**config.mk**
```make
export PLATFORM = asap7
export DESIGN_NAME = sram_zbt_controller
export DESIGN_NICKNAME = d
export VERILOG_FILES = /design/src/rtl/sram_pkg.sv /design/src/rtl/sram_op_pipe.sv /design/src/rtl/sram_zbt_controller.sv
export SDC_FILE = /design/constraint.sdc
export NUM_CORES = 1
export LEC_CHECK = 0
export ABC_AREA = 1
export BUFFER_PORTS_ARGS = -buffer_cell BUFx3_ASAP7_75t_R
export CAP_MARGIN = 20
export CORE_MARGIN = 1
export CORE_UTILIZATION = 40
export CORNER = TC
export DETAILED_ROUTE_END_ITERATION = 8
export PLACE_DENSITY = 0.68
export SYNTH_ARGS = -nofsm -noshare
export SYNTH_HDL_FRONTEND = slang
export SYNTH_SLANG_ARGS = --single-unit
```
**constraint.sdc**
```tcl
# times in ps, capacitances in fF
create_clock -name sram_clock -period 410 [get_ports sram_clock]
set_input_delay 102.5 -clock sram_clock [delete_from_list [all_inputs] [get_ports sram_clock]]
set_output_delay 102.5 -clock sram_clock [all_outputs]
set_load 10 [all_outputs]
```
**src/rtl/sram_pkg.sv**
```systemverilog
// sram_pkg: shared definitions for the ZBT SRAM controller slice.
//   - default address/data widths
//   - op pipeline depth (command edge to DQ edge)
//   - FSM state encodings
//   - op record layout {valid, is_write, data}
package sram_pkg;

  localparam int SRAM_ADDR_WIDTH = 18;
  localparam int SRAM_DATA_WIDTH = 32;
  localparam int SRAM_PIPE_DEPTH = 2;

  // state   | meaning
  // ST_INIT | waiting for the device clock/DLL to settle, not ready
  // ST_RUN  | accepting one request per cycle until reset
  localparam logic [0:0] ST_INIT = 1'b0;
  localparam logic [0:0] ST_RUN  = 1'b1;

  // Op record: {valid, is_write, data}. The control bits sit above the data,
  // so a record of any data width is DATA_WIDTH + OP_CTRL_W bits wide.
  localparam int OP_CTRL_W = 2;

  typedef struct packed {
    logic                       valid;
    logic                       is_write;
    logic [SRAM_DATA_WIDTH-1:0] data;
  } op_t;

endpackage

```
**src/rtl/sram_op_pipe.sv**
```systemverilog
// sram_op_pipe: fixed-depth shift register of op records, advancing every edge.
// Ports:
//   sram_clock  clock
//   reset       asynchronous active-low clear of every stage
//   op_in       record entering stage 0
//   op_out      record leaving the last stage
module sram_op_pipe
  import sram_pkg::*;
#(
  parameter int WIDTH = SRAM_DATA_WIDTH + OP_CTRL_W,
  parameter int DEPTH = SRAM_PIPE_DEPTH
) (
  input  logic             sram_clock,
  input  logic             reset,
  input  logic [WIDTH-1:0] op_in,
  output logic [WIDTH-1:0] op_out
);

  logic [WIDTH-1:0] stage [DEPTH];

  always_ff @(posedge sram_clock or negedge reset) begin
    if (!reset) begin
      for (int i = 0; i < DEPTH; i++) stage[i] <= '0;
    end else begin
      stage[0] <= op_in;
      for (int i = 1; i < DEPTH; i++) stage[i] <= stage[i-1];
    end
  end

  assign op_out = stage[DEPTH-1];

endmodule

```
**src/rtl/sram_zbt_controller.sv**
```systemverilog
// sram_zbt_controller: arbiter-facing request/response port driving a
// pipelined ZBT SRAM. One request per cycle, fixed 3-edge read latency.
// Optional feature macro: SRAM_STATS_EN (adds stat_clear/stat_reads/stat_writes).
// Ports:
//   sram_clock, reset                 clock, async active-low reset
//   sram_addr_valid/sram_ready        request handshake
//   sram_addr/sram_data_in/
//   sram_write_mask                   request; mask 0 = read
//   sram_data_out/sram_data_out_valid read return, one-cycle pulse
//   sram_a/ce_n/we_n/bw_n/adv_ld_n/
//   oe_n                              device control pins
//   sram_dq_out/sram_dq_oe/sram_dq_in split DQ bus towards the IOBUFs
module sram_zbt_controller
  import sram_pkg::*;
#(
  parameter int ADDR_WIDTH  = SRAM_ADDR_WIDTH,
  parameter int DATA_WIDTH  = SRAM_DATA_WIDTH,
  parameter int INIT_CYCLES = 256
) (
  input  logic                    sram_clock,
  input  logic                    reset,
  input  logic                    sram_addr_valid,
  output logic                    sram_ready,
  input  logic [ADDR_WIDTH-1:0]   sram_addr,
  input  logic [DATA_WIDTH-1:0]   sram_data_in,
  input  logic [DATA_WIDTH/8-1:0] sram_write_mask,
  output logic [DATA_WIDTH-1:0]   sram_data_out,
  output logic                    sram_data_out_valid,
  output logic [ADDR_WIDTH-1:0]   sram_a,
  output logic                    sram_ce_n,
  output logic                    sram_we_n,
  output logic [DATA_WIDTH/8-1:0] sram_bw_n,
  output logic                    sram_adv_ld_n,
  output logic                    sram_oe_n,
  output logic [DATA_WIDTH-1:0]   sram_dq_out,
  output logic                    sram_dq_oe,
  input  logic [DATA_WIDTH-1:0]   sram_dq_in
`ifdef SRAM_STATS_EN
  ,
  input  logic                    stat_clear,
  output logic [31:0]             stat_reads,
  output logic [31:0]             stat_writes
`endif
);

  localparam int MASK_W = DATA_WIDTH / 8;
  localparam int CNT_W  = $clog2(INIT_CYCLES + 1);
  localparam int OP_W   = DATA_WIDTH + OP_CTRL_W;

  logic [0:0]       state;
  logic [CNT_W-1:0] init_cnt;
  logic             accept;
  logic             is_write;
  logic [OP_W-1:0]  op_in;
  logic [OP_W-1:0]  op_out;
  logic             op_valid;
  logic             op_is_write;

  always_ff @(posedge sram_clock or negedge reset) begin
    if (!reset) begin
      state    <= ST_INIT;
      init_cnt <= '0;
    end else if (state == ST_INIT) begin
      if (init_cnt == CNT_W'(INIT_CYCLES - 1)) state <= ST_RUN;
      else                                     init_cnt <= init_cnt + 1'b1;
    end
  end

  assign sram_ready = (state == ST_RUN);
  assign accept     = sram_addr_valid & sram_ready;
  assign is_write   = |sram_write_mask;

  // Command pins: sram_a keeps its last value on idle cycles.
  always_ff @(posedge sram_clock or negedge reset) begin
    if (!reset) begin
      sram_a    <= '0;
      sram_ce_n <= 1'b1;
      sram_we_n <= 1'b1;
      sram_bw_n <= '1;
    end else if (accept) begin
      sram_a    <= sram_addr;
      sram_ce_n <= 1'b0;
      sram_we_n <= ~is_write;
      sram_bw_n <= is_write ? ~sram_write_mask : {MASK_W{1'b1}};
    end else begin
      sram_ce_n <= 1'b1;
      sram_we_n <= 1'b1;
      sram_bw_n <= '1;
    end
  end

  // Address is loaded every cycle; burst mode is never used.
  assign sram_adv_ld_n = 1'b0;

  assign op_in = {accept, is_write, sram_data_in};

  sram_op_pipe #(
    .WIDTH (OP_W),
    .DEPTH (SRAM_PIPE_DEPTH)
  ) u_op_pipe (
    .sram_clock (sram_clock),
    .reset      (reset),
    .op_in      (op_in),
    .op_out     (op_out)
  );

  assign op_valid    = op_out[OP_W-1];
  assign op_is_write = op_out[OP_W-2];

  // Data phase: the write and read enables come from the same record, so
  // sram_dq_oe and an active sram_oe_n are mutually exclusive by construction.
  always_ff @(posedge sram_clock or negedge reset) begin
    if (!reset) begin
      sram_dq_oe  <= 1'b0;
      sram_dq_out <= '0;
      sram_oe_n   <= 1'b1;
    end else begin
      sram_dq_oe <= op_valid & op_is_write;
      sram_oe_n  <= ~(op_valid & ~op_is_write);
      if (op_valid & op_is_write) sram_dq_out <= op_out[DATA_WIDTH-1:0];
    end
  end

  // Read return: sample DQ at the edge closing the output-enable window.
  always_ff @(posedge sram_clock or negedge reset) begin
    if (!reset) begin
      sram_data_out       <= '0;
      sram_data_out_valid <= 1'b0;
    end else begin
      sram_data_out_valid <= ~sram_oe_n;
      if (!sram_oe_n) sram_data_out <= sram_dq_in;
    end
  end

`ifdef SRAM_STATS_EN
  always_ff @(posedge sram_clock or negedge reset) begin
    if (!reset) begin
      stat_reads  <= '0;
      stat_writes <= '0;
    end else if (stat_clear) begin
      stat_reads  <= '0;
      stat_writes <= '0;
    end else if (accept) begin
      if (is_write) stat_writes <= stat_writes + 32'd1;
      else          stat_reads  <= stat_reads + 32'd1;
    end
  end
`endif

endmodule

```
# After elaboration in Yosys (flattened, before gate mapping)
# Index checks and enable logic that the tools add are counted.
totals:
  register_bits: 169
  in_bits: 89
  out_inout_bits: 93
  wordCells: 33
op_classes:
  addsub: 1
  eq_ne: 1
  muxes: 6
  bitwise: 10
  reduce_logical: 2
op_table:
  columns: ["cell", "n"]
  rows:
  - ["$add A9 B1 Y9 const B", 1]
  - ["$eq A9 B8 Y1 const B", 1]
  - ["$mux W4", 2]
  - ["$not A1 Y1", 6]
  - ["$mux W1", 4]
  - ["$not A4 Y4", 1]
  - ["$reduce_or A4 Y1", 1]
  - ["$and A1 B1 Y1", 3]
  - ["$reduce_and A2 Y1", 1]

# Depth between registers and ports, before layout
# Gate-level depths: netlist of run 1.
depth:
  word_depth: 3
  mapped_depth: 7
  depth_no_buf: 7

# Cells and area by module
# From an unflattened synthesis of run 1, not the netlist that was laid out.
unflattened:
  hier_cells: 609
  area_unflattened_um2: 97.773
by_module_without_submodules:
  columns: ["mod", "n_inst", "cells_per_inst", "area_each_um2", "seq_area_each_um2"]
  rows:
  - ["sram_zbt_controller", 1, 438, 64.516, 38.287]
  - ["sram_op_pipe", 1, 171, 33.257, 25.777]

# Worst setup path before layout of run 1
# OpenSTA, ideal clock, no wires.
synth_path:
  path_type: "reg-to-output"
  start: "reg sram_oe_n"
  end: "out sram_oe_n"
  t_arrival_ps: 181.4
  t_required_ps: 307.5
  setup_slack_ps: 126.1
  stages_incl_launch_ff: 4
  n_path_buf: 2
  path_cell_list: "DFFASRHQNx1 > BUFx2 > BUFx2 > INVx1"
synth_rtl:
  columns: ["item", "line_no", "text"]
  rows:
  - ["start, declared", "sram_zbt_controller.sv:34", "output logic sram_oe_n,"]
  - ["start signal, assigned", "sram_zbt_controller.sv:119", "sram_oe_n <= ~(op_valid & ~op_is_write);"]
# No word-level cell between the ends.

# Worst setup path in the final report of run 1
layout_path:
  start: "reg state (netlist: sram_ready)"
  end: "out sram_ready"
layout_rtl:
  columns: ["item", "line_no", "text"]
  rows:
  - ["start, declared", "sram_zbt_controller.sv:50", "logic [0:0] state;"]
  - ["start signal, assigned", "sram_zbt_controller.sv:61", "state <= ST_INIT;"]
  - ["start signal, assigned", "sram_zbt_controller.sv:64", "if (init_cnt == CNT_W'(INIT_CYCLES - 1)) state <= ST_RUN;"]
  - ["end, declared", "sram_zbt_controller.sv:23", "output logic sram_ready,"]
# No word-level cell between the ends.

==> results.txt, run 1 <==
The busiest layer in global routing is M2. STA classifies the critical path startpoint as a flip-flop. By instance count, the leading cell after synthesis is DFFASRHQNx1_ASAP7_75t_R. The height of the die came out at between 15 and 20 um. The worst supply voltage drop on vdd came out at 0.00307 V.

The power per cell area is approximately 8200 nW/um^2. Once the clock tree was built, the setup fixing pass inserted 0 buffers. The total global routing track utilization came out at between 6 and 7%. The via count of the first global-routing pass came out at between 5000 and 6000. Clock-pin slew was measured on the worst setup and hold paths at about 22 ps.

Along the worst path, the maximum fanout reaches 6. The cell depth of the worst flop-to-flop path came out at 5. The total core area is ~220 um^2. The worst setup path is captured at a primary output. The synthesized design contains 169 register bits. The critical path starts at sram_ready. Clock tree synthesis selected as its root buffer the cell BUFx4_ASAP7_75t_R. The global-route wire length before repair is between 2 and 3 mm.

The leakage power summed over all cells came out at approximately 80 nW. The post-synthesis compound-gate area fraction came out at around a tenth. The critical path is of the flip-flop to primary output type. The fill cell instance count of the final layout came out at 1155. The share of the synthesized netlist area taken by xor and xnor gates came out at 1.05%. The kind of path behind the tightest hold check is primary input to flip-flop. The power share of the combinational group is 15.9%. In the synthesized netlist the dominant register cell turns out to be DFFASRHQNx1_ASAP7_75t_R. After Yosys synthesis, and, or, nand and nor cells account for between 10% and 20% of the synthesized area. By area, the combinational part of the netlist is dominated by simple AND/OR/NAND/NOR gates.

After the last flow step, the layout net total stands at 976. The worst path uses approximately 80% of the clock period. The detailed-route DRC error count came out at 0. The routed design has between 1.5 and 2 mm of wire. The synthesized design spends more area on one cell type than any other, namely DFFASRHQNx1_ASAP7_75t_R. Relative to the synthesized area, the layout overhead comes to 35.6%. In this run the count of I/O pins placed on the die edge is between 150 and 200.

The proportion of register bits with asynchronous set or reset after synthesis came out at 100%. The post-layout utilization of the core is a little under three fifths. The horizontal extent of the die is between 15 and 20 um. The data arrival time of the critical path is approximately 230 ps. The M4 track demand over resource is 3.75%.

The number of antenna cells inserted is 0. For hold timing, the worst endpoint is u_op_pipe.stage[45]. The capture point of the worst reg-to-reg path is init_cnt[0].

The pin count of the biggest net entering global routing is 66. After clock tree synthesis, the repair step resized 0 gates. The data required time of the worst path is a little over 300 ps.

The largest clock skew in the final design came out at 6.85 ps. The clock net in this run drives a total of between 150 and 200 sinks. TritonCTS built the clock tree. The floorplan row count came out at 55. The per-instance average area after synthesis came out at approximately 0.17 um^2. Sequential cells account for between 40% and 50% of the total power. The sequential cell area fraction in the yosys report came out at between 60% and 70%. The remaining max-slew budget at the tightest pin is 30.8%. The sum of negative setup slack is 0 ps. The share of synthesized area in the top cell type comes to a little over two thirds. The number of warnings printed during yosys synthesis came out at 1. The upper clock frequency limit is between 3000 and 4000 MHz. The post-synthesis instance total came out at 533.

The flow ran to the end, and the final reports show no timing, DRC or antenna violations. The number of pins exceeding their max-slew limit in the final report is 0. The number of distinct library cells after synthesis came out at 23.

The worst setup slack for register-to-register paths came out at approximately 140 ps. The final number of hold-violating endpoints is 0. The count of final setup violators came out at 0. By area the synthesized netlist is led by DFFASRHQNx1_ASAP7_75t_R (70%), INVx1_ASAP7_75t_R (6.3%), NOR2x1_ASAP7_75t_R (5.3%), AO21x1_ASAP7_75t_R (4.9%), NAND2x1_ASAP7_75t_R (4.0%). The internal power of the cells totals approximately 0.67 mW. The fraction of layout cells with a size suffix above 1 is between 20% and 30%. The fraction of the mapped netlist area in adder cells is 0%. For this run, the detailed router's first-pass iteration total came to 2. Setup repair after global routing left no endpoint under its margin. The clock network fraction of total power came out at approximately 43%. During placement, the flow inserted port buffers numbering 180. In this run, post-CTS hold repair placed 0 buffers. The number of design-rule violations left by the first detailed-router iteration came out at around 150. The startpoint of the lowest-slack hold path is sram_data_in[11]. The number of antenna-violating nets in the routed design is 0.

The number of maximum-capacitance violations is 0. Global routing consumed, on the M2 layer, between 10% and 20% of the routing resources. For this run, global-route usage on M3 was measured as roughly an eighth.

The total number of vias came out at ~5500. The number of buffers created by CTS is 17. The net switching power is 0.343 mW. The worst register-to-register path begins at init_cnt[4].

The routed wirelength normalized by instance count is about 1.5 um. The commonest cells after synthesis are DFFASRHQNx1_ASAP7_75t_R (169), INVx1_ASAP7_75t_R (132), NOR2x1_ASAP7_75t_R (56), AO21x1_ASAP7_75t_R (51), NAND2x1_ASAP7_75t_R (42). The clock reaches the later pin of the worst-skew pair after about 86 ps. The actual slew at the worst max-slew pin came out at between 200 and 250 ps. The full die area is around 290 um^2. The number of vias per cell came out at between 5 and 6. The number of cells on the worst hold path came out at 1. The effective utilization at floorplan is between 40 and 50%. Of the total power, the share spent switching nets is approximately a third. The mapped netlist covers just over 90 um^2. The worst path needs 329 ps of the cycle, external delays included.

The congestion estimate from routability-driven global placement came to 0.546. For this run the aggregate overflow at the end of global routing stands at 0. The total half-perimeter wirelength after legalization and detailed placement came out at between 1 and 1.5 mm. The H-tree level count came out at 4.

The maximum buffer depth of the clock tree came out at 2.
==> through the flow <==
| stage | worst slack, ps | hold slack (ps) | area [um^2] | total power, mW | cells |
|---|---|---|---|---|---|
| 6_report | 80.6 | 13.3 | 124 | 1.01 | 1010 |
| 2_1_floorplan | 126 | 46.6 | 98.9 | 0.527 | 701 |
| 4_1_cts | 77.1 | 11.0 | 124 | 1.02 | 1010 |
| 5_1_grt | 69.9 | 5.14 | 124 | 1.04 | 1010 |
| 3_5_place_dp | 140 | 46.9 | 117 | 0.587 | 978 |
| 3_3_place_gp | 144 | 46.8 | 117 | 0.586 | 978 |
==> worst max-delay path by stage <==
stage / to / slack (ps) / cells past startpoint
6_report: sram_ready / 81 / 2
5_1_grt: sram_ready / 70 / 2
4_1_cts: sram_ready / 77 / 2
3_5_place_dp: init_cnt[7] / 140 / 6
3_3_place_gp: init_cnt[7] / 144 / 6
2_1_floorplan: sram_oe_n / 126 / 3
==> layout by cell type (no fill, tap or decap), types with 4 or more instances in the layout <==
| master | n |
|---|---|
| NOR2x1_ASAP7_75t_R | 56 |
| INVx1_ASAP7_75t_R | 132 |
| BUFx3_ASAP7_75t_R | 184 |
| AO21x1_ASAP7_75t_R | 51 |
| AOI21x1_ASAP7_75t_R | 5 |
| BUFx10_ASAP7_75t_R | 18 |
| OA21x2_ASAP7_75t_R | 32 |
| NAND2x1_ASAP7_75t_R | 42 |
| TIEHIx1_ASAP7_75t_R | 169 |
| CKINVDCx8_ASAP7_75t_R | 4 |
| DFFASRHQNx1_ASAP7_75t_R | 169 |
==> per-layer routing <==
layer  part of all wire [%]  routed length (um)  vias up
M2                       35                 544     2927
M1                        -                   -     2092
M4                       11                 165      127
M5                      8.1                 125        0
M6                        0                   0        0
M3                       46                 712      305
M7                        0                   0        -
==> cell type report <==
cell class	count	area (um^2)	share of cell area, %
Timing Repair Buffer	187	16.6	13.3
Clock buffer	18	3.57	2.88
Clock inverter	14	3.35	2.70
Inverter	134	5.92	4.77
Tap cell	110	3.21	2.58
Multi-Input combinational cell	208	20.1	16.2
Sequential cell	169	64.1	51.6
Tie cell	170	7.44	5.99
==> cell families (layout without fill, tap and decap cells) <==
family | after synthesis | after routing
DFF | 169 | 169
and+or+nand+nor | 110 | 110
xor gates and xnor gates | 6 | 6
buffers and inverters | 154 | 353
other | 2 | 170
AOI/OAI and AO/OA | 92 | 92
==> registers in the layout, indices dropped and copies added (netlist names) <==
register / cells
u_op_pipe.stage: 34
sram_oe_n: 1
sram_ready: 1
sram_data_out: 32
sram_bw_n: 4
init_cnt: 9
u_op_pipe.op_out: 34
sram_a: 18
sram_ce_n: 1
sram_we_n: 1
sram_data_out_valid: 1
sram_dq_oe: 1
sram_dq_out: 32
==> worst max-delay path: stages, from the launching register on <==
cell,delay [ps]
DFFASRHQNx1_ASAP7_75t_R,74
INVx2_ASAP7_75t_R,29
BUFx3_ASAP7_75t_R,37
==> power by group through the flow <==
stage / clock [mW] / sequential [mW] / combinational, mW
floorplan: 0 / 0.424 / 0.103
global placement: 0 / 0.425 / 0.161
detailed placement: 0 / 0.425 / 0.162
CTS: 0.445 / 0.416 / 0.162
global route: 0.460 / 0.416 / 0.167
finish: 0.437 / 0.415 / 0.161
No activity file was read; power rests on OpenSTA's default activity.
==> run 2: changes to the inputs <==
clock period = 330 ps   (was 410 ps; I/O delays follow)
==> run 2 against run 1 <==
Against the previous run: highest routed layer unchanged; first-iteration DRC count shrank 5.4%; critical endpoint unchanged; utilization is 1.0 points higher; via count grew 3.4%; clock-buffer cell count unchanged.
==> results.txt, run 2 (synthesized netlist as in run 1, its figures left out) <==
Run status: finished, final reports clean (unchanged). The cell class contributing the biggest share of worst-path delay is flip-flops (unchanged). The number of antenna-violating nets in the routed design is 0 (unchanged). The buffer and inverter count on the worst path came out at 2 (unchanged). The post-placement cell count came out at 979 (was 978). The maximum buffer depth of the clock tree is 2 (unchanged). The overall overflow remaining after global route is 0 (unchanged). The effective utilization at floorplan came out at 40.9% (unchanged). The total core area is 224 um^2 (unchanged). Based on the critical path, the design can be clocked at up to around 3300 MHz. The final number of hold-violating endpoints came to 0 (unchanged). The type of element launching the critical path was a flip-flop (unchanged). The data required time of the worst path came out at 248 ps (was 308 ps). The number of buffers inserted by post-CTS setup repair came out at 0 (unchanged).

The via count of the first global-routing pass is 5277 (was 5108). Dividing the final minimum period by the clock period gives ~93%. The number of buffers inserted by port buffering came to 180 (unchanged).

The number of placed I/O pins came out at 182 (unchanged). The clock latency at the later pin of the worst-skew pair is 84 ps (was 86 ps). The post-cts repair resize count came out at 0 (unchanged).

The element type at the critical path end is a primary output (unchanged). The post-route standard cell area excluding fillers came out at 126 um^2 (was 124 um^2). The total wire length after detailed routing came out at 1.58 mm (was 1.55 mm). The sum of negative setup slack is 0 ps (unchanged).

The number of vias per cell came to 5.38 (was 5.40). The worst slack on hold paths is 12.6 ps (was 13.3 ps). The clock sink total was 169 (unchanged). The leakage power summed over all cells is 83.4 nW (was 81.1 nW). The largest stage delay on the critical path came out at 75 ps (was 74 ps). The final standard cell count with taps included and fillers excluded is 1048 (was 1010).

The remaining max-slew budget at the tightest pin came out at 37.1% (was 30.8%). The footprint of the multi-input gates is 20.1 um^2 (unchanged). The power per cell area came out at 9860 nW/um^2 (was 8160 nW/um^2).

The fill cell instance count of the final layout came out at 1145 (was 1155). The clock tree from TritonCTS is done (unchanged). The routability-driven placement congestion ratio is 0.551 (was 0.546). The horizontal extent of the die is 17.1 um (unchanged). The total number of vias came out at 5635 (was 5451). The synthesis-to-layout area growth is 38.1% (was 35.6%).

Critical path, cell by cell: INVx2, BUFx3 (unchanged). The area taken by flip-flops and latches came to 64.1 um^2 (unchanged). The floorplan row count was 55 (unchanged).

The detailed-route DRC error count is 0 (unchanged). The worst supply voltage drop on vdd came out at 0.00396 V (was 0.00307 V). The fraction of layout cells with a size suffix above 1 is 32.5% (was 29.7%). The post-CTS clock slew at the launch and capture registers of the worst setup and hold paths is 20 ps (was 22 ps). The number of nets in the final layout came out at 1014 (was 976).

The commonest non-fill, non-tap cell in the layout was BUFx3_ASAP7_75t_R (unchanged). The data arrival time of the critical path came out at 225 ps (was 227 ps). The worst-path cell with the longest stage delay is DFFASRHQNx1_ASAP7_75t_R (unchanged). The kind of path behind the tightest hold check was primary input to flip-flop (unchanged). The area of placed instances was 117 um^2 (about the same).

The number of antenna cells inserted is 0 (unchanged). The routed wirelength normalized by instance count was 1.51 um (was 1.53 um). The largest clock skew in the final design was 5.31 ps (was 6.85 ps). The number of pins exceeding their max-slew limit in the final report came out at 0 (unchanged). The pin count of the biggest net entering global routing is 66 (unchanged). The height of the die came out at 17.1 um (unchanged). The critical path class is flip-flop to primary output (unchanged). The global-route wire length before repair came to 2.58 mm (was 2.54 mm).

The overall power consumption came out at 1.25 mW (was 1.01 mW). The clock root buffer is BUFx4_ASAP7_75t_R (unchanged). Most used cells in the layout excluding fill and tap cells: BUFx3_ASAP7_75t_R (184), DFFASRHQNx1_ASAP7_75t_R (169), TIEHIx1_ASAP7_75t_R (169) (unchanged). Setup repair after global routing missed its margin: no (unchanged). The full die area is 294 um^2 (unchanged). The number of buffers created by CTS came out at 17 (unchanged). The number of iterations in the first detailed-routing pass is 3 (was 2).

The count of final setup violators is 0 (unchanged). The worst setup slack for register-to-register paths came out at 53 ps (was 139 ps). The peak fanout along the critical path is 6 (unchanged). The H-tree level count is 4 (unchanged). The actual slew at the worst max-slew pin came out at 201 ps (was 221 ps). The total half-perimeter wirelength after legalization and detailed placement is 1.15 mm (was 1.14 mm). The time the final worst path needs with I/O delays and setup is about 310 ps. The total global routing track utilization came to 6.77% (was 6.71%). The number of maximum-capacitance violations came out at 0 (unchanged).

The number of design-rule violations left by the first detailed-router iteration is 139 (was 147).
## run 2: timing repair
action,in CTS,in global routing
endpoints found under the hold margin,34,4
hold buffers,33,4
endpoints found under the setup margin,0,0
## run 2: worst paths after layout
kind,start,end,cells past startpoint
min in group asynchronous,reset,u_op_pipe.stage[41],2
worst min-delay path,sram_data_in[6],u_op_pipe.stage[40],2
worst max register to register,init_cnt[0],init_cnt[7],6
max in group asynchronous,reset,sram_bw_n[1],3
worst max-delay path,sram_ready,sram_ready,2
worst min register to register,u_op_pipe.stage[47],u_op_pipe.op_out[13],1
## run 2: worst reg2reg max path, delay by kind of cell, from the launching register on
family	cells	stage delay, ps
compound gates	2	84
simple gates	4	97
flops	1	76
## run 2: metrics by stage
stage / worst slack [ps] / utilization, %
2_1_floorplan: 66.1 / -
6_report: 22.4 / 56.5
3_3_place_gp: 64.7 / 52.4
5_1_grt: 13.3 / 56.5
4_1_cts: 17.3 / 56.4
3_5_place_dp: 56.5 / 52.4
## run 2: final cells by class
type	instances	share of cell area, %
sequential	169	50.7
multi-input combinational	208	15.9
timing repair buffer	225	15.3
tie	170	5.88
inverter	134	4.68
clock buffer	18	2.72
tap	110	2.54
clock inverter	14	2.36
## run 2: per-layer routing
metal	track usage [%]	wire, um
M2	14.2	569
M3	12.6	738
M4	3.36	150
M5	3.65	122
M6	0	0
M7	0	0
## run 2: report_power, final
| part | internal [mW] | switching (mW) | leakage [nW] |
|---|---|---|---|
| Clock | 0.249 | 0.274 | 7.49 |
| Sequential | 0.501 | 0.0151 | 30.2 |
| Combinational | 0.0749 | 0.133 | 45.7 |
| Total | 0.826 | 0.422 | 83.4 |
